`config.mk`:
```
export PLATFORM = ihp-sg13g2
export DESIGN_NAME = time_counter_core
export DESIGN_NICKNAME = d
export VERILOG_FILES = /design/src/rtl/time_counter_core.sv
export SDC_FILE = /design/constraint.sdc
export NUM_CORES = 1
export LEC_CHECK = 0
export BUFFER_PORTS_ARGS = -buffer_cell sg13g2_buf_2
export CAP_MARGIN = 5
export CORE_UTILIZATION = 47
export CTS_BUF_LIST = sg13g2_buf_4 sg13g2_buf_8 sg13g2_buf_16
export DETAILED_ROUTE_END_ITERATION = 10
export HOLD_SLACK_MARGIN = 0.05
export MAX_ROUTING_LAYER = Metal4
export PLACE_DENSITY = 0.72
export SLEW_MARGIN = 40
export SYNTH_ARGS = -nofsm -noshare
export SYNTH_HDL_FRONTEND = slang
export SYNTH_SLANG_ARGS = --single-unit
```
`constraint.sdc`:
```
create_clock -name clk -period 1.65 [get_ports clk]
set_clock_uncertainty 0.1 [all_clocks]
set_input_delay 0.2475 -clock clk [delete_from_list [all_inputs] [get_ports clk]]
set_output_delay 0.2475 -clock clk [all_outputs]
set_load 0.02 [all_outputs]
```
`src/rtl/time_counter_core.sv`:
```
// Cascaded hh:mm:ss:cc time counter with built-in tick divider, up/down count,
// per-field edit, clamped parallel load, countdown completion and lap capture.
module time_counter_core #(
   parameter int CLK_HZ           = 100_000_000,
   parameter int TICK_HZ          = 100,
   parameter int HOUR_MOD         = 24,
   parameter int RESET_HOUR       = 0,
   parameter bit SATURATE_AT_ZERO = 1'b1
) (
   input  logic        clk,
   input  logic        reset,
   input  logic        i_run,
   input  logic        i_mode_down,
   input  logic        i_clear,
   input  logic        i_load,
   input  logic [23:0] i_load_time,
   input  logic        i_edit_en,
   input  logic [1:0]  i_edit_field,
   input  logic        i_edit_up,
   input  logic        i_edit_down,
   input  logic        i_lap,
   output logic [23:0] o_time,
   output logic [23:0] o_lap_time,
   output logic        o_lap_valid,
   output logic        o_running,
   output logic        o_done,
   output logic        o_tick
);

   localparam int              DIV       = CLK_HZ / TICK_HZ;
   localparam int              DIV_W     = $clog2(DIV);
   localparam logic [DIV_W-1:0] DIV_LAST = DIV_W'(DIV - 1);
   localparam logic [4:0]      HOUR_MAX  = 5'(HOUR_MOD - 1);
   localparam logic [4:0]      HOUR_INIT = 5'(RESET_HOUR);

   logic [4:0]       t_hour;
   logic [5:0]       t_min;
   logic [5:0]       t_sec;
   logic [6:0]       t_cc;
   logic [DIV_W-1:0] div_cnt;

   logic run_eff, tick_now, edit_step;
   logic cc_max, sec_max, min_max, hour_max;
   logic cc_zero, sec_zero, min_zero, hour_zero;
   logic all_zero, one_left;
   logic [6:0] cc_inc, cc_dec, ld_cc;
   logic [5:0] sec_inc, sec_dec, min_inc, min_dec, ld_sec, ld_min;
   logic [4:0] hour_inc, hour_dec, ld_hour;

   assign o_time    = {t_hour, t_min, t_sec, t_cc};
   assign run_eff   = i_run & ~i_edit_en & ~o_done;
   assign o_running = run_eff;
   assign tick_now  = run_eff & (div_cnt == DIV_LAST);
   assign edit_step = i_edit_en & (i_edit_up ^ i_edit_down);

   assign cc_max    = (t_cc == 7'd99);
   assign sec_max   = (t_sec == 6'd59);
   assign min_max   = (t_min == 6'd59);
   assign hour_max  = (t_hour == HOUR_MAX);
   assign cc_zero   = (t_cc == 7'd0);
   assign sec_zero  = (t_sec == 6'd0);
   assign min_zero  = (t_min == 6'd0);
   assign hour_zero = (t_hour == 5'd0);
   assign all_zero  = hour_zero & min_zero & sec_zero & cc_zero;
   assign one_left  = hour_zero & min_zero & sec_zero & (t_cc == 7'd1);

   // Single-field wrap steps, shared by the counting cascade and the editor.
   assign cc_inc   = cc_max    ? 7'd0     : t_cc + 7'd1;
   assign cc_dec   = cc_zero   ? 7'd99    : t_cc - 7'd1;
   assign sec_inc  = sec_max   ? 6'd0     : t_sec + 6'd1;
   assign sec_dec  = sec_zero  ? 6'd59    : t_sec - 6'd1;
   assign min_inc  = min_max   ? 6'd0     : t_min + 6'd1;
   assign min_dec  = min_zero  ? 6'd59    : t_min - 6'd1;
   assign hour_inc = hour_max  ? 5'd0     : t_hour + 5'd1;
   assign hour_dec = hour_zero ? HOUR_MAX : t_hour - 5'd1;

   assign ld_hour = (i_load_time[23:19] > HOUR_MAX) ? HOUR_MAX : i_load_time[23:19];
   assign ld_min  = (i_load_time[18:13] > 6'd59)    ? 6'd59    : i_load_time[18:13];
   assign ld_sec  = (i_load_time[12:7]  > 6'd59)    ? 6'd59    : i_load_time[12:7];
   assign ld_cc   = (i_load_time[6:0]   > 7'd99)    ? 7'd99    : i_load_time[6:0];

   always_ff @(posedge clk) begin
      if (reset) begin
         t_hour      <= HOUR_INIT;
         t_min       <= '0;
         t_sec       <= '0;
         t_cc        <= '0;
         div_cnt     <= '0;
         o_done      <= 1'b0;
         o_tick      <= 1'b0;
         o_lap_time  <= '0;
         o_lap_valid <= 1'b0;
      end else begin
         o_tick <= 1'b0;
         if (i_clear) begin
            t_hour  <= HOUR_INIT;
            t_min   <= '0;
            t_sec   <= '0;
            t_cc    <= '0;
            div_cnt <= '0;
            o_done  <= 1'b0;
         end else if (i_load) begin
            t_hour  <= ld_hour;
            t_min   <= ld_min;
            t_sec   <= ld_sec;
            t_cc    <= ld_cc;
            div_cnt <= '0;
            o_done  <= 1'b0;
         end else if (edit_step) begin
            case (i_edit_field)
               2'd0:    t_cc   <= i_edit_up ? cc_inc   : cc_dec;
               2'd1:    t_sec  <= i_edit_up ? sec_inc  : sec_dec;
               2'd2:    t_min  <= i_edit_up ? min_inc  : min_dec;
               default: t_hour <= i_edit_up ? hour_inc : hour_dec;
            endcase
            o_done <= 1'b0;
         end else begin
            if (run_eff)
               div_cnt <= (div_cnt == DIV_LAST) ? '0 : div_cnt + 1'b1;
            if (tick_now) begin
               o_tick <= 1'b1;
               if (!i_mode_down) begin
                  t_cc <= cc_inc;
                  if (cc_max) t_sec <= sec_inc;
                  if (cc_max && sec_max) t_min <= min_inc;
                  if (cc_max && sec_max && min_max) t_hour <= hour_inc;
               end else if (SATURATE_AT_ZERO && all_zero) begin
                  o_done <= 1'b1;
               end else begin
                  // Borrow chain; from all-zero this lands on the max time.
                  t_cc <= cc_dec;
                  if (cc_zero) t_sec <= sec_dec;
                  if (cc_zero && sec_zero) t_min <= min_dec;
                  if (cc_zero && sec_zero && min_zero) t_hour <= hour_dec;
                  if (SATURATE_AT_ZERO && one_left) o_done <= 1'b1;
               end
            end
            if (!i_mode_down) o_done <= 1'b0;
         end

         if (i_clear) begin
            o_lap_time  <= '0;
            o_lap_valid <= 1'b0;
         end else if (i_lap) begin
            o_lap_time  <= o_time;
            o_lap_valid <= 1'b1;
         end
      end
   end

endmodule
```
Word level (Yosys, flattened, before mapping)
Cells that the tools add are included.

storage, ports and cells
  word-level logic and storage cells = 126
  output and inout bits = 52
  input port bits = 36
  register bits = 71

operators by class
  reduce and logical (&&, ||, !) cells = 25
  $add $sub $neg = 9
  muxes and demuxes = 50
  eq/ne operators = 16
  bitwise operators = 13
  $lt $le $gt $ge = 4

operator list
  operator               number
  $mux 6                 24
  $mux 7                 10
  $mux 5                 12
  $add 20x1->20 const B  1
  $eq 20x20->1 const B   1
  $mux 20                1
  $reduce_and 5->1       3
  $add 6x1->6 const B    2
  $eq 6x6->1 const B     2
  $gt 6x6->1 const B     2
  $logic_not 6->1        2
  $ne 4x1->1 const B     3
  $reduce_bool 4->1      3
  $sub 6x1->6 const B    2
  $ne 3x2->1 const B     3
  $and 1x1->1            8
  $add 7x1->7 const B    1
  $eq 7x1->1 const B     1
  $eq 7x7->1 const B     1
  $gt 7x7->1 const B     1
  $logic_not 7->1        1
  $sub 7x1->7 const B    1
  $reduce_or 3->1        2
  $add 5x1->5 const B    1
  20 further kinds       29

Longest topological paths before layout
Gate-level depths: netlist of run 1.

  depth after elaboration = 9
  mapped depth = 11
  depth with buffers taken out = 7

Least setup slack after synthesis of run 1
Ideal clock, no wire load.

  path kind = flip-flop to flip-flop
  start point = register t_cc[3]
  end point = register t_sec[1]
  arrival time = 1448 ps
  buffers on the path = 2
  setup slack = -20 ps
  library setup time = 122 ps
  required time = 1428 ps
  period minus slack after synthesis = 1670 ps
  cell stages (with the launch flop) = 10
  cell sequence = dfrbpq_1 > buf_16 > nor4_2 > nand4_1 > nor4_2 > nor4_2 > o21ai_1 > buf_4 > and2_2 > mux2_1

on the way
  cells in the longest elaborated chain, start to end = 4
  elaborated cells between the ends (all ways) = 7
  those cells by class = eq/ne (3); bitwise (1); reduce/logical (3)

RTL lines
  element                       line  source
  start, declared               39    logic [6:0] t_cc;
  start signal, assigned        106   t_cc <= ld_cc;
  start signal, assigned        111   2'd0: t_cc <= i_edit_up ? cc_inc : cc_dec;
  start signal, assigned        123   t_cc <= cc_inc;
  $logic_not 7->1               60    assign cc_zero = (t_cc == 7'd0);
  $and 1x1->1                   64    assign all_zero = hour_zero & min_zero & sec_zero & cc_zero;
  $ne 4x4->1 (no line)          -
  $reduce_and 5->1 (no line) *  -
  end signal, assigned          105   t_sec <= ld_sec;
  end signal, assigned          112   2'd1: t_sec <= i_edit_up ? sec_inc : sec_dec;
  end signal, assigned          124   if (cc_max) t_sec <= sec_inc;
  end, declared                 38    logic [5:0] t_sec;

Mark *: on every way between the ends. The rest lies on a longest branch, timed or not.
A chain may end at the register's enable or synchronous reset.

Final worst setup path of run 1
  start point = register t_min[0]
  end point = register t_sec[1]

on the way
  cells in the longest elaborated chain, start to end = 6

RTL lines
  element                     line  source
  start, declared             37    logic [5:0] t_min;
  start signal, assigned      104   t_min <= ld_min;
  start signal, assigned      113   2'd2: t_min <= i_edit_up ? min_inc : min_dec;
  start signal, assigned      125   if (cc_max && sec_max) t_min <= min_inc;
  $logic_not 6->1             62    assign min_zero = (t_min == 6'd0);
  $and 1x1->1 (3 in a row)    64
  $ne 4x4->1 (no line)        -
  $reduce_and 5->1 (no line)  -

Every way passes these cells.

==> results of run 1 <==
[layer usage]
layer	routed length (microns)	GRT usage	vias up
Metal1	-	-	2587
Metal2	10300	0.233	2289
Metal3	8590	0.142	197
Metal4	1020	0.00446	0
Metal5	0	-	-
[logic make-up after synthesis]
group / Yosys count / share of synthesized area
buffers and inverters: 84 / 0.0917
multiplexers: 16 / 0.0337
AND/OR/NAND/NOR: 279 / 0.292
XOR/XNOR: 29 / 0.0480
AO/OA/AOI/OAI: 123 / 0.138
other: 1 / 0.000828
flip-flops: 71 / 0.397
[synth_stat cells (17+ instances only)]
| library cell | instances |
|---|---|
| a21oi_1 | 54 |
| and2_1 | 18 |
| buf_1 | 31 |
| dfrbpq_1 | 71 |
| inv_1 | 26 |
| nand2_1 | 53 |
| nand2b_1 | 34 |
| nand3_1 | 24 |
| nand4_1 | 20 |
| nor2_1 | 57 |
| nor3_1 | 17 |
| o21ai_1 | 42 |
| xnor2_1 | 23 |
[what timing repair did]
action                                 CTS  global route
gates resized for setup                  1            18
hold buffers                            30             0
pin swaps                                2            25
endpoints found under the hold margin   32             0
setup endpoints to repair                3            23
setup buffers                            0             9
[through the flow]
step                std cells  utilization  setup TNS [ps]  setup WS, ps  area [sq um]
global route              875        0.646            -586         -76.9         11700
global placement          810        0.567           -4.10         -4.10         10200
floorplan                 673            -               0          3.64          9280
finish                    875        0.646               0          27.9         11700
CTS                       866        0.638               0          30.2         11500
detailed placement        810        0.567            -175         -38.3         10200
[path summary, 6_finish.rpt]
check                                  start                          to  slack, ps  cells after the start
hold reg to reg   o_lap_time[3]$_SDFFE_PP0P_  o_lap_time[3]$_SDFFE_PP0P_        200                      2
setup / recovery       t_min[0]$_SDFFE_PP0P_       t_sec[1]$_SDFFE_PP0P_         30                      9
setup reg to reg       t_min[0]$_SDFFE_PP0P_       t_sec[1]$_SDFFE_PP0P_         30                      9
hold / removal               i_load_time[14]       t_min[1]$_SDFFE_PP0P_         60                      5
[power by group through the flow]
stage	Combinational, W	Clock [W]	Sequential [W]
global placement	0.000506	0	0.00241
finish	0.000585	0.00211	0.00239
global route	0.000639	0.00223	0.00239
CTS	0.000564	0.00214	0.00238
detailed placement	0.000517	0	0.00241
floorplan	0.000344	0	0.00243
[registers in the layout (all words and copies together) (netlist names)]
name and count:
o_done 1, o_tick 1, o_lap_valid 1, t_sec 6
t_cc 7, o_lap_time 24, t_hour 5, t_min 6
div_cnt 20
[layout make-up]
class                           count  area [sq um]
Tie cell                           71           515
Clock buffer                       17           740
Multi-Input combinational cell    447          4530
Inverter                           26           145
Sequential cell                    71          3490
Timing Repair Buffer              234          2190
Clock inverter                      9          49.0
Fill cell                         949          6380
[worst max-delay path, stage by stage, from the launching register on]
cell and delay (ps):
dfrbpq_1 180, nor4_2 220, nand4_1 130, buf_2 120, nor4_2 170, nor4_2 80
o21ai_1 100, buf_4 140, and2_2 120, mux2_1 160
==> qor.log, run 1 <==
qor: route.wl_per_cell 22.7 microns
qor: die.design.core.area 0.0180 sq mm
qor: route.drt-vias-per-instance 5.80
qor: setup_path.cp-start-kind register
qor: logic_synthesis.syn_area_per_cell 14.5 sq um
qor: logic_synthesis.area_share_of_the_largest_cell_type_after_synthesis 0.397
qor: sta.worstMarginPinSlew 329 ps
qor: global_routing.largest_net_degree_at_the_start_of_global_routing 17
qor: sta.share_of_the_cycle_needed_by_the_critical_path_after_routing 0.983
qor: die.row_count 35
qor: run.cap_violations 0
qor: sta.maxSlewHeadroom 0.869
qor: sta.slew_viol_final 0
qor: hold_path.hp-class in2reg
qor: outcome.violated_checks fanout limit
qor: cells_and_area.post_route_cells_drive_above_1_share 0.171
qor: cells_and_area.num-nets-final 904
qor: pwr.sw_frac_of_total 0.187
qor: logic_synthesis.synth_flop_cell dfrbpq_1
qor: setup_path.critical_path_peak_fanout 7
qor: setup_path.critical_path_capture_point_type register
qor: setup_path.crit_type reg2reg
qor: global_routing.grt_overflow_total 0
qor: route.drt_drc_violations_left 0
qor: logic_synthesis.synthesis.instances 603
qor: logic_synthesis.yosysUniqueCellTypes 39
qor: logic_synthesis.sequential_to_total_area_share_from_yosys_stat 0.397
qor: cells_and_area.layout.cells.most_common buf_1
qor: clocking.cts_tree done
qor: clocking.buffers_from_clock_root_to_sink_at_most 2
qor: pwr.netSwitchingPower 0.000950 W
qor: setup_path.arrival 1860 ps
qor: logic_synthesis.yosys.area.top_type dfrbpq_1
qor: sta.setup_repair_after_global_routing_missed_its_margin true
qor: cells_and_area.syn_to_final_growth 32.9%
qor: clocking.cts_root_cell buf_4
qor: placed_design.gp_congestion 0.619
qor: outcome.status finished, violations left
qor: pwr.combPwrFrac 0.115
qor: pwr.power_report.internal_total 0.00413 W
qor: global_routing.number_of_antenna_violations_at_the_first_check_in_global_routing 0
qor: cells_and_area.most-common-layout-cells buf_1, buf_2, tiehi
qor: placed_design.post-dp-hpwl 15400 microns
qor: pwr.ir_worst_vdd 8.28 mV
qor: die.n_tap_cell 0
qor: route.drt-pass1-iter-count 5
qor: sta.finalSetupViolCount 0
qor: global_routing.global_route_wire_length_before_repair 31700 microns
qor: die.design.die.area 0.0294 sq mm
qor: clocking.cts-htree-levels 4
qor: pwr.power-per-cell-area 436 mW/mm^2
qor: route.totalWireLength 19900 microns
qor: clocking.cts_num_sinks 71
qor: logic_synthesis.ys_seq_elements 71
qor: sta.finalHoldWorstSlack 63.9 ps
qor: setup_path.timing.critical_path.required 1890 ps
qor: route.via_count 5073
qor: placed_design.port-buffer-count 87
qor: pwr.power.leakage 466 nW
qor: clocking.clkSlewWorstSetupHoldPaths 40 ps
qor: die.die_x 172 microns
qor: die.chipHeight 172 microns
qor: logic_synthesis.synth.cell_area 0.00877 sq mm
qor: global_routing.grt_pass1_vias 5044
qor: sta.timing_hold_violations_final 0
qor: die.initial_core_util 0.486
qor: route.drt.antenna.violating_nets 0
qor: sta.fin_crit 1620 ps
qor: sta.max_freq 616 MHz
qor: global_routing.grt_use_total 0.128
qor: logic_synthesis.yosys_warnings 1
qor: die.pin_count 88
qor: route.detailedRoute.firstIterationViolations 343
qor: pwr.pwr-share-clk 0.415
qor: pwr.power_frac_seq 0.470
qor: sta.max_fanout_violation_count 1
qor: pwr.finalPower 0.00508 W
qor: cells_and_area.antenna_cells_inserted 0
qor: logic_synthesis.yosys-top-cells-area dfrbpq_1, a21oi_1, nor2_1, nand2_1, o21ai_1
qor: clocking.cts_buffers 17
qor: clocking.worstSkewPairLatency 460 ps
Note: power is estimated with default switching activity, not from simulation.
==> run 2: changes to the inputs <==
SETUP_SLACK_MARGIN = 0.2   (was default)
==> qor.log, run 2 (synthesis results as in run 1) <==
qor: cells_and_area.antenna_cells_inserted 0 [unchanged]
qor: global_routing.grt_overflow_total 0 [unchanged]
qor: sta.share_of_the_cycle_needed_by_the_critical_path_after_routing 0.960 [was 0.983]
qor: placed_design.dp_worst_setup_slack -40.5 ps [was -38.3 ps]
qor: route.drt_drc_violations_left 0 [unchanged]
qor: sta.worstMarginPinSlew 334 ps [was 329 ps]
qor: global_routing.largest_net_degree_at_the_start_of_global_routing 17 [unchanged]
qor: route.wl_metal2 10000 microns [was 10300 microns]
qor: route.drt.antenna.violating_nets 0 [unchanged]
qor: sta.timing_hold_violations_final 0 [unchanged]
qor: route.wl_per_cell 22.9 microns [was 22.7 microns]
qor: die.design.core.area 0.0180 sq mm [unchanged]
qor: sta.worst_slack 66.3 ps [was 27.9 ps]
qor: sta.setup_repair_after_global_routing_missed_its_margin true [unchanged]
qor: cells_and_area.syn_to_final_growth 35.0% [was 32.9%]
qor: pwr.ir_worst_vdd 5.47 mV [was 8.28 mV]
qor: clocking.cts-htree-levels 4 [unchanged]
qor: route.drt-pass1-iter-count 4 [was 5]
qor: setup_path.timing.critical_path.required 1880 ps [was 1890 ps]
qor: setup_path.reg2reg_setup_slack 70 ps [was 30 ps]
qor: route.route.metal4.wl 1240 microns [was 1020 microns]
qor: placed_design.place.detailed.instances 802 [was 810]
qor: sta.max_fanout_violation_count 1 [unchanged]
qor: sta.slew_viol_final 0 [unchanged]
qor: global_routing.global_route_wire_length_before_repair 32000 microns [was 31700 microns]
qor: clocking.clkSlewWorstSetupHoldPaths 40 ps [about the same]
qor: clocking.buffers_from_clock_root_to_sink_at_most 2 [unchanged]
qor: cells_and_area.layout_top_registers o_lap_time (24), div_cnt (20), t_cc (7) [unchanged]
qor: setup_path.cp-start-kind register [unchanged]
qor: clocking.cts_buffers 17 [unchanged]
qor: pwr.power-per-cell-area 434 mW/mm^2 [was 436 mW/mm^2]
qor: setup_path.critical_path_peak_fanout 6 [was 7]
qor: die.row_count 35 [unchanged]
qor: sta.fin_crit 1580 ps [was 1620 ps]
qor: clocking.cts_num_sinks 71 [unchanged]
qor: pwr.power.leakage 465 nW [was 466 nW]
qor: run.cap_violations 0 [unchanged]
qor: outcome.status finished, violations left [unchanged]
qor: placed_design.port-buffer-count 87 [unchanged]
qor: clocking.cts_root_cell buf_4 [unchanged]
qor: setup_path.critical_path.most_common_cell nor4_2 [unchanged]
qor: cells_and_area.regArea 0.00351 sq mm [was 0.00349 sq mm]
qor: placed_design.post-dp-hpwl 15300 microns [was 15400 microns]
qor: sta.finalHoldWorstSlack 66.7 ps [was 63.9 ps]
qor: route.via_count 5038 [was 5073]
qor: global_routing.grt_pass1_vias 5151 [was 5044]
qor: clocking.worstSkewPairLatency 460 ps [about the same]
qor: route.detailedRoute.firstIterationViolations 384 [was 343]
qor: cells_and_area.most-common-layout-cells buf_2, buf_1, tiehi [was buf_1, buf_2, tiehi]
qor: sta.maxSlewHeadroom 0.867 [was 0.869]
qor: global_routing.number_of_antenna_violations_at_the_first_check_in_global_routing 0 [unchanged]
qor: route.totalWireLength 20200 microns [was 19900 microns]
qor: die.n_tap_cell 0 [unchanged]
qor: setup_path.critical_path_cell_list nor4_2 > nand4_1 > nor4_2 > nor4_2 > o21ai_1 > buf_4 > mux2_2 > o21ai_1 [was nor4_2 > nand4_1 > buf_2 > nor4_2 > nor4_2 > o21ai_1 > buf_4 > and2_2 > mux2_1]
qor: clocking.cts_tree done [unchanged]
qor: route.drt-vias-per-instance 5.73 [was 5.80]
qor: die.chipHeight 172 microns [unchanged]
qor: cells_and_area.fillers 906 [was 949]
qor: sta.setup_total_negative_slack 0 ps [unchanged]
qor: setup_path.crit_type reg2reg [unchanged]
qor: cells_and_area.num-nets-final 903 [was 904]
qor: cells_and_area.post_route_cells_drive_above_1_share 0.206 [was 0.171]
qor: die.die_x 172 microns [unchanged]
qor: setup_path.arrival 1820 ps [was 1860 ps]
qor: pwr.finalPower 0.00514 W [was 0.00508 W]
qor: hold_path.hp-class in2reg [unchanged]
qor: sta.finalSetupViolCount 0 [unchanged]
qor: route.metal3_wirelength 8910 microns [was 8590 microns]
qor: setup_path.cpMaxStageDelayCell nor4_2 [unchanged]
qor: die.initial_core_util 0.486 [unchanged]
qor: cells_and_area.max_flop_register o_lap_time [unchanged]
qor: global_routing.grt_use_total 0.130 [was 0.128]
qor: setup_path.critical-path-max-stage-delay 200 ps [was 220 ps]
qor: cells_and_area.largest_register_ff_count 24 [unchanged]
qor: cells_and_area.layout.cells.most_common buf_2 [was buf_1]
qor: cells_and_area.fin_cells 880 [was 875]
qor: outcome.violated_checks fanout limit [unchanged]
qor: setup_path.critical_path_capture_point_type register [unchanged]
qor: placed_design.gp_congestion 0.640 [was 0.619]
qor: die.design.die.area 0.0294 sq mm [unchanged]
qor: sta.max_freq 631 MHz [was 616 MHz]
qor: die.pin_count 88 [unchanged]
qor: cells_and_area.multi_input_area 0.00460 sq mm [was 0.00453 sq mm]
==> run 2: cell types whose count changed in the layout (fill, tap and decap cells not counted), moves of 2 or more <==
cell,previous run,this run
nor2_2,1,4
nor2_1,56,53
nand2_2,1,3
dfrbpq_2,5,19
buf_1,102,94
nand2_1,53,51
dfrbpq_1,66,52
buf_2,98,102
nor4_1,12,10
nor3_2,3,6
buf_8,1,5
nor4_2,8,10
nor3_1,16,13
inv_1,33,40
==> run 2: worst paths after layout <==
path                                  from                        to  cells after the start
setup / recovery      t_cc[5]$_SDFFE_PP0P_     t_sec[2]$_SDFFE_PP0P_                      8
hold / removal                       reset     t_min[5]$_SDFFE_PP0P_                      3
setup reg to reg      t_cc[5]$_SDFFE_PP0P_     t_sec[2]$_SDFFE_PP0P_                      8
hold reg to reg   o_lap_valid$_SDFFE_PP0P_  o_lap_valid$_SDFFE_PP0P_                      2
==> run 2: metrics by stage <==
stage          instance area (sq um)  utilization
2_1_floorplan                   9390            -
3_3_place_gp                   10200        0.566
4_1_cts                        11800        0.652
3_5_place_dp                   10200        0.566
6_report                       11800        0.656
5_1_grt                        11800        0.656
==> run 2: per-layer routing <==
metal   track usage  vias to the layer above  part of all wire
Metal4      0.00385                        0             0.061
Metal2        0.237                     2239              0.50
Metal3        0.146                      203              0.44
Metal5            -                        -                 0
Metal1            -                     2596                 -
==> run 2: area by class of cell <==
| class | count | area share |
|---|---|---|
| Multi-Input combinational cell | 447 | 0.388 |
| Sequential cell | 71 | 0.297 |
| Timing Repair Buffer | 233 | 0.190 |
| Clock buffer | 17 | 0.0625 |
| Tie cell | 71 | 0.0435 |
| Inverter | 26 | 0.0121 |
| Clock inverter | 15 | 0.00690 |
==> run 2: power breakdown <==
group	switching (W)	internal, W	total [W]
clock network	0.000651	0.00151	0.00216
registers	0.0000169	0.00237	0.00239
logic	0.000321	0.000268	0.000589
==> run 2: timing repair <==
item                                    in CTS  in global routing
pin swaps                                   12                 13
cloned                                       0                  0
endpoints found under the hold margin       31                  0
endpoints found under the setup margin      36                 43
gates resized for setup                     23                 18
setup buffers                               14                  2
hold buffers                                30                  0
==> run 2: critical path, delay by kind of cell (launching register included) <==
kind                   cells  cell delay (ps)
multiplexers               1              180
flip-flops                 1              190
buffers and inverters      1              140
AND/OR/NAND/NOR            4              630
AO/OA/AOI/OAI              2              200
==> run 3: changes to the inputs <==
ABC_AREA = 1   (was default)
PLACE_DENSITY = 0.73   (was 0.72)
==> qor.log, run 3 <==
qor: setup_path.critical_path_capture_point_type register [unchanged]
qor: logic_synthesis.yosys-top-cells-count inv_1, nor2_1, dfrbpq_1, o21ai_1, a21oi_1 [was dfrbpq_1, nor2_1, a21oi_1, nand2_1, o21ai_1]
qor: hold_path.hp-class in2reg [unchanged]
qor: cells_and_area.antenna_cells_inserted 0 [unchanged]
qor: global_routing.global_route_wire_length_before_repair 29000 microns [was 32000 microns]
qor: logic_synthesis.yosysUniqueCellTypes 27 [was 39]
qor: die.design.die.area 0.0262 sq mm [was 0.0294 sq mm]
qor: global_routing.grt_overflow_total 0 [unchanged]
qor: cells_and_area.most-common-layout-cells buf_2, buf_1, inv_1 [was buf_2, buf_1, tiehi]
qor: pwr.netSwitchingPower 0.00103 W [was 0.000988 W]
qor: die.chipHeight 162 microns [was 172 microns]
qor: clocking.cts_num_sinks 71 [unchanged]
qor: placed_design.post-dp-hpwl 14000 microns [was 15300 microns]
qor: sta.max_fanout_violation_count 1 [unchanged]
qor: sta.finalHoldWorstSlack 70.0 ps [was 66.7 ps]
qor: die.n_tap_cell 0 [unchanged]
qor: logic_synthesis.synth_flop_cell dfrbpq_1 [unchanged]
qor: pwr.power_frac_seq 0.465 [about the same]
qor: hold_path.hold_path_startpoint i_load_time[5] [was reset]
qor: logic_synthesis.area_share_of_the_largest_cell_type_after_synthesis 0.460 [was 0.397]
qor: sta.slew_viol_final 0 [unchanged]
qor: die.initial_core_util 0.480 [was 0.486]
qor: pwr.sw_frac_of_total 0.198 [was 0.192]
qor: global_routing.largest_net_degree_at_the_start_of_global_routing 17 [unchanged]
qor: die.row_count 33 [was 35]
qor: cells_and_area.largest_register_ff_count 24 [unchanged]
qor: pwr.power.leakage 376 nW [was 465 nW]
qor: outcome.status finished, violations left [unchanged]
qor: hold_path.hold_path_depth 4 [was 3]
qor: route.drt.antenna.violating_nets 0 [unchanged]
qor: hold_path.timing.hold.worst_endpoint t_cc[5]$_SDFFE_PP0P_ [was t_min[5]$_SDFFE_PP0P_]
qor: logic_synthesis.sequential_to_total_area_share_from_yosys_stat 0.460 [was 0.397]
qor: global_routing.grt_use_total 0.133 [was 0.130]
qor: pwr.combPwrFrac 0.126 [was 0.115]
qor: global_routing.grt_pass1_vias 4496 [was 5151]
qor: setup_path.cp-start-kind register [unchanged]
qor: placed_design.port-buffer-count 87 [unchanged]
qor: setup_path.crit_type reg2reg [unchanged]
qor: sta.worst_slack -87.2 ps [was 66.3 ps]
qor: clocking.cts_tree done [unchanged]
qor: die.design.core.area 0.0157 sq mm [was 0.0180 sq mm]
qor: global_routing.number_of_antenna_violations_at_the_first_check_in_global_routing 0 [unchanged]
qor: placed_design.detailed_place.area 0.00936 sq mm [was 0.0102 sq mm]
qor: logic_synthesis.post-synth-top-count-cell inv_1 [was dfrbpq_1]
qor: cells_and_area.max_flop_register o_lap_time [unchanged]
qor: setup_path.crit-reg2reg-launch o_done$_SDFFE_PP0P_ [was t_cc[5]$_SDFFE_PP0P_]
qor: setup_path.timing.critical_path.required 1900 ps [was 1880 ps]
qor: route.detailedRoute.firstIterationViolations 376 [was 384]
qor: pwr.ir_worst_vdd 10.2 mV [was 5.47 mV]
qor: setup_path.reg2reg_to div_cnt[19]$_SDFFE_PP0P_ [was t_sec[2]$_SDFFE_PP0P_]
qor: die.pin_count 88 [unchanged]
qor: sta.worstMarginPinSlew 332 ps [was 334 ps]
qor: pwr.pwr-share-clk 0.409 [was 0.420]
qor: route.totalWireLength 18700 microns [was 20200 microns]
qor: route.via_count 4669 [was 5038]
qor: placed_design.place.detailed.instances 771 [was 802]
qor: cells_and_area.syn_to_final_growth 46.7% [was 35.0%]
qor: sta.maxSlewHeadroom 0.868 [was 0.867]
qor: cells_and_area.layout_top_registers o_lap_time (24), div_cnt (20), t_cc (7) [unchanged]
qor: outcome.violated_checks fanout limit, setup timing [was fanout limit]
qor: sta.setup_repair_after_global_routing_missed_its_margin true [unchanged]
qor: placed_design.gp_congestion 0.614 [was 0.640]
qor: sta.timing_hold_violations_final 0 [unchanged]
qor: route.drt_drc_violations_left 0 [unchanged]
qor: route.drt-vias-per-instance 5.45 [was 5.73]
qor: clocking.buffers_from_clock_root_to_sink_at_most 2 [unchanged]
qor: cells_and_area.layout.core_utilization 0.705 [was 0.656]
qor: cells_and_area.design_area 0.0111 sq mm [was 0.0118 sq mm]
qor: clocking.clkSlewWorstSetupHoldPaths 40 ps [about the same]
qor: sta.finalSetupViolCount 25 [was 0]
qor: logic_synthesis.syn_area_per_cell 13.7 sq um [was 14.5 sq um]
qor: pwr.power-per-cell-area 470 mW/mm^2 [was 434 mW/mm^2]
qor: sta.fin_crit 1740 ps [was 1580 ps]
qor: logic_synthesis.yosys-top-cells-area dfrbpq_1, o21ai_1, a21oi_1, nor2_1, inv_1 [was dfrbpq_1, a21oi_1, nor2_1, nand2_1, o21ai_1]
qor: cells_and_area.fin_cells 856 [was 880]
qor: pwr.power_report.internal_total 0.00418 W [was 0.00415 W]
qor: route.drt-pass1-iter-count 4 [unchanged]
qor: clocking.worstSkewPairLatency 460 ps [about the same]
qor: logic_synthesis.ys_seq_elements 71 [unchanged]
qor: sta.max_freq 576 MHz [was 631 MHz]
qor: clocking.cts_buffers 17 [unchanged]
qor: logic_synthesis.synthesis.instances 553 [was 603]
qor: die.die_x 162 microns [was 172 microns]
qor: setup_path.arrival 1980 ps [was 1820 ps]
qor: setup_path.worstRegToRegCells 12 [was 8]
qor: setup_path.critical_path_peak_fanout 3 [was 6]
qor: logic_synthesis.yosys_warnings 1 [unchanged]
qor: clocking.cts-htree-levels 4 [unchanged]
qor: cells_and_area.layout.cells.most_common buf_2 [unchanged]
qor: setup_path.reg2reg_setup_slack -90 ps [was 70 ps]
qor: cells_and_area.post_route_cells_drive_above_1_share 0.230 [was 0.206]
qor: route.wl_per_cell 21.9 microns [was 22.9 microns]
qor: cells_and_area.num-nets-final 879 [was 903]
qor: sta.share_of_the_cycle_needed_by_the_critical_path_after_routing 1.05 [was 0.960]
qor: clocking.cts_root_cell buf_4 [unchanged]
qor: logic_synthesis.synth.cell_area 0.00757 sq mm [was 0.00877 sq mm]
qor: run.cap_violations 0 [unchanged]
qor: logic_synthesis.yosys.area.top_type dfrbpq_1 [unchanged]
[run 3: cell types whose count changed in the layout (fill, tap and decap cells not counted), sizes merged, moves of 17 or more]
cell    previous run  this run
inv               41        94
nand2b            35         2
nor2              57        77
nor3              19        47
nor4              20         3
o21ai             42        63
[run 3: how the worst max path moves through the flow]
stage                       startpoint  depth (start not counted)                       end  slack (ps)
4_1_cts        div_cnt[0]$_SDFFE_PP0P_                         11  div_cnt[19]$_SDFFE_PP0P_         -20
2_1_floorplan                i_edit_en                         13     t_min[0]$_SDFFE_PP0P_           7
3_3_place_gp                 i_edit_en                         13     t_min[4]$_SDFFE_PP0P_         -30
5_1_grt        div_cnt[2]$_SDFFE_PP0P_                         11  div_cnt[19]$_SDFFE_PP0P_        -210
6_report           o_done$_SDFFE_PP0P_                         12  div_cnt[19]$_SDFFE_PP0P_         -90
3_5_place_dp                 i_edit_en                         13     t_min[5]$_SDFFE_PP0P_        -100
[run 3: critical path, cell delays in order (launching register included)]
cell	delay [ps]
dfrbpq_2	190
nor2_2	60
nand2_2	60
nor3_2	100
buf_2	100
nand4_1	150
nor3_2	160
nand4_1	160
nor3_2	150
nand2_2	100
nor2_2	100
nand3_1	100
nor2b_1	90
[run 3: layout make-up]
cell class	instances	area, sq um
Multi-Input combinational cell	380	3720
Timing Repair Buffer	223	2100
Tie cell	71	515
Sequential cell	71	3490
Inverter	79	461
Clock inverter	15	81.6
Fill cell	720	4650
Clock buffer	17	740
[run 3: cells by family after synthesis]
logic type | share of synthesized area
AND/OR/NAND/NOR | 0.242
AO/OA/AOI/OAI | 0.186
buffers and inverters | 0.0806
flip-flops | 0.460
XOR/XNOR | 0.0307
other | 0.000959
[run 3: power by group through the flow]
| stage | clock network (W) | logic (W) | registers (W) |
|---|---|---|---|
| 2_1_floorplan | 0 | 0.000305 | 0.00248 |
| 3_3_place_gp | 0 | 0.000538 | 0.00245 |
| 3_5_place_dp | 0 | 0.000552 | 0.00245 |
| 4_1_cts | 0.00217 | 0.000628 | 0.00242 |
| 5_1_grt | 0.00225 | 0.000719 | 0.00243 |
| 6_report | 0.00213 | 0.000657 | 0.00242 |
[run 3: routing by layer]
| layer | part of all wire | wire, microns | GRT usage | vias to the layer above |
|---|---|---|---|---|
| Metal5 | 0 | 0 | - | - |
| Metal4 | 0.053 | 989 | 0.00329 | 0 |
| Metal3 | 0.41 | 7630 | 0.141 | 172 |
| Metal2 | 0.54 | 10100 | 0.252 | 2061 |
| Metal1 | - | - | - | 2436 |
[run 3: through the flow]
stage          setup TNS (ps)  setup slack [ps]  power [W]
2_1_floorplan               0              6.56    0.00279
3_3_place_gp             -157             -31.1    0.00298
3_5_place_dp            -1580             -99.6    0.00300
4_1_cts                 -24.9             -16.9    0.00522
5_1_grt                 -3810              -209    0.00540
6_report                 -712             -87.2    0.00522
[run 3: repair_timing]
item                       4_1_cts  5_1_grt
hold buffers                    27        0
gates cloned                     0        0
pin swaps                       17       25
hold endpoints to repair        33        0
gates resized for setup         34       39
setup endpoints to repair       32       34
setup buffers                   18        8
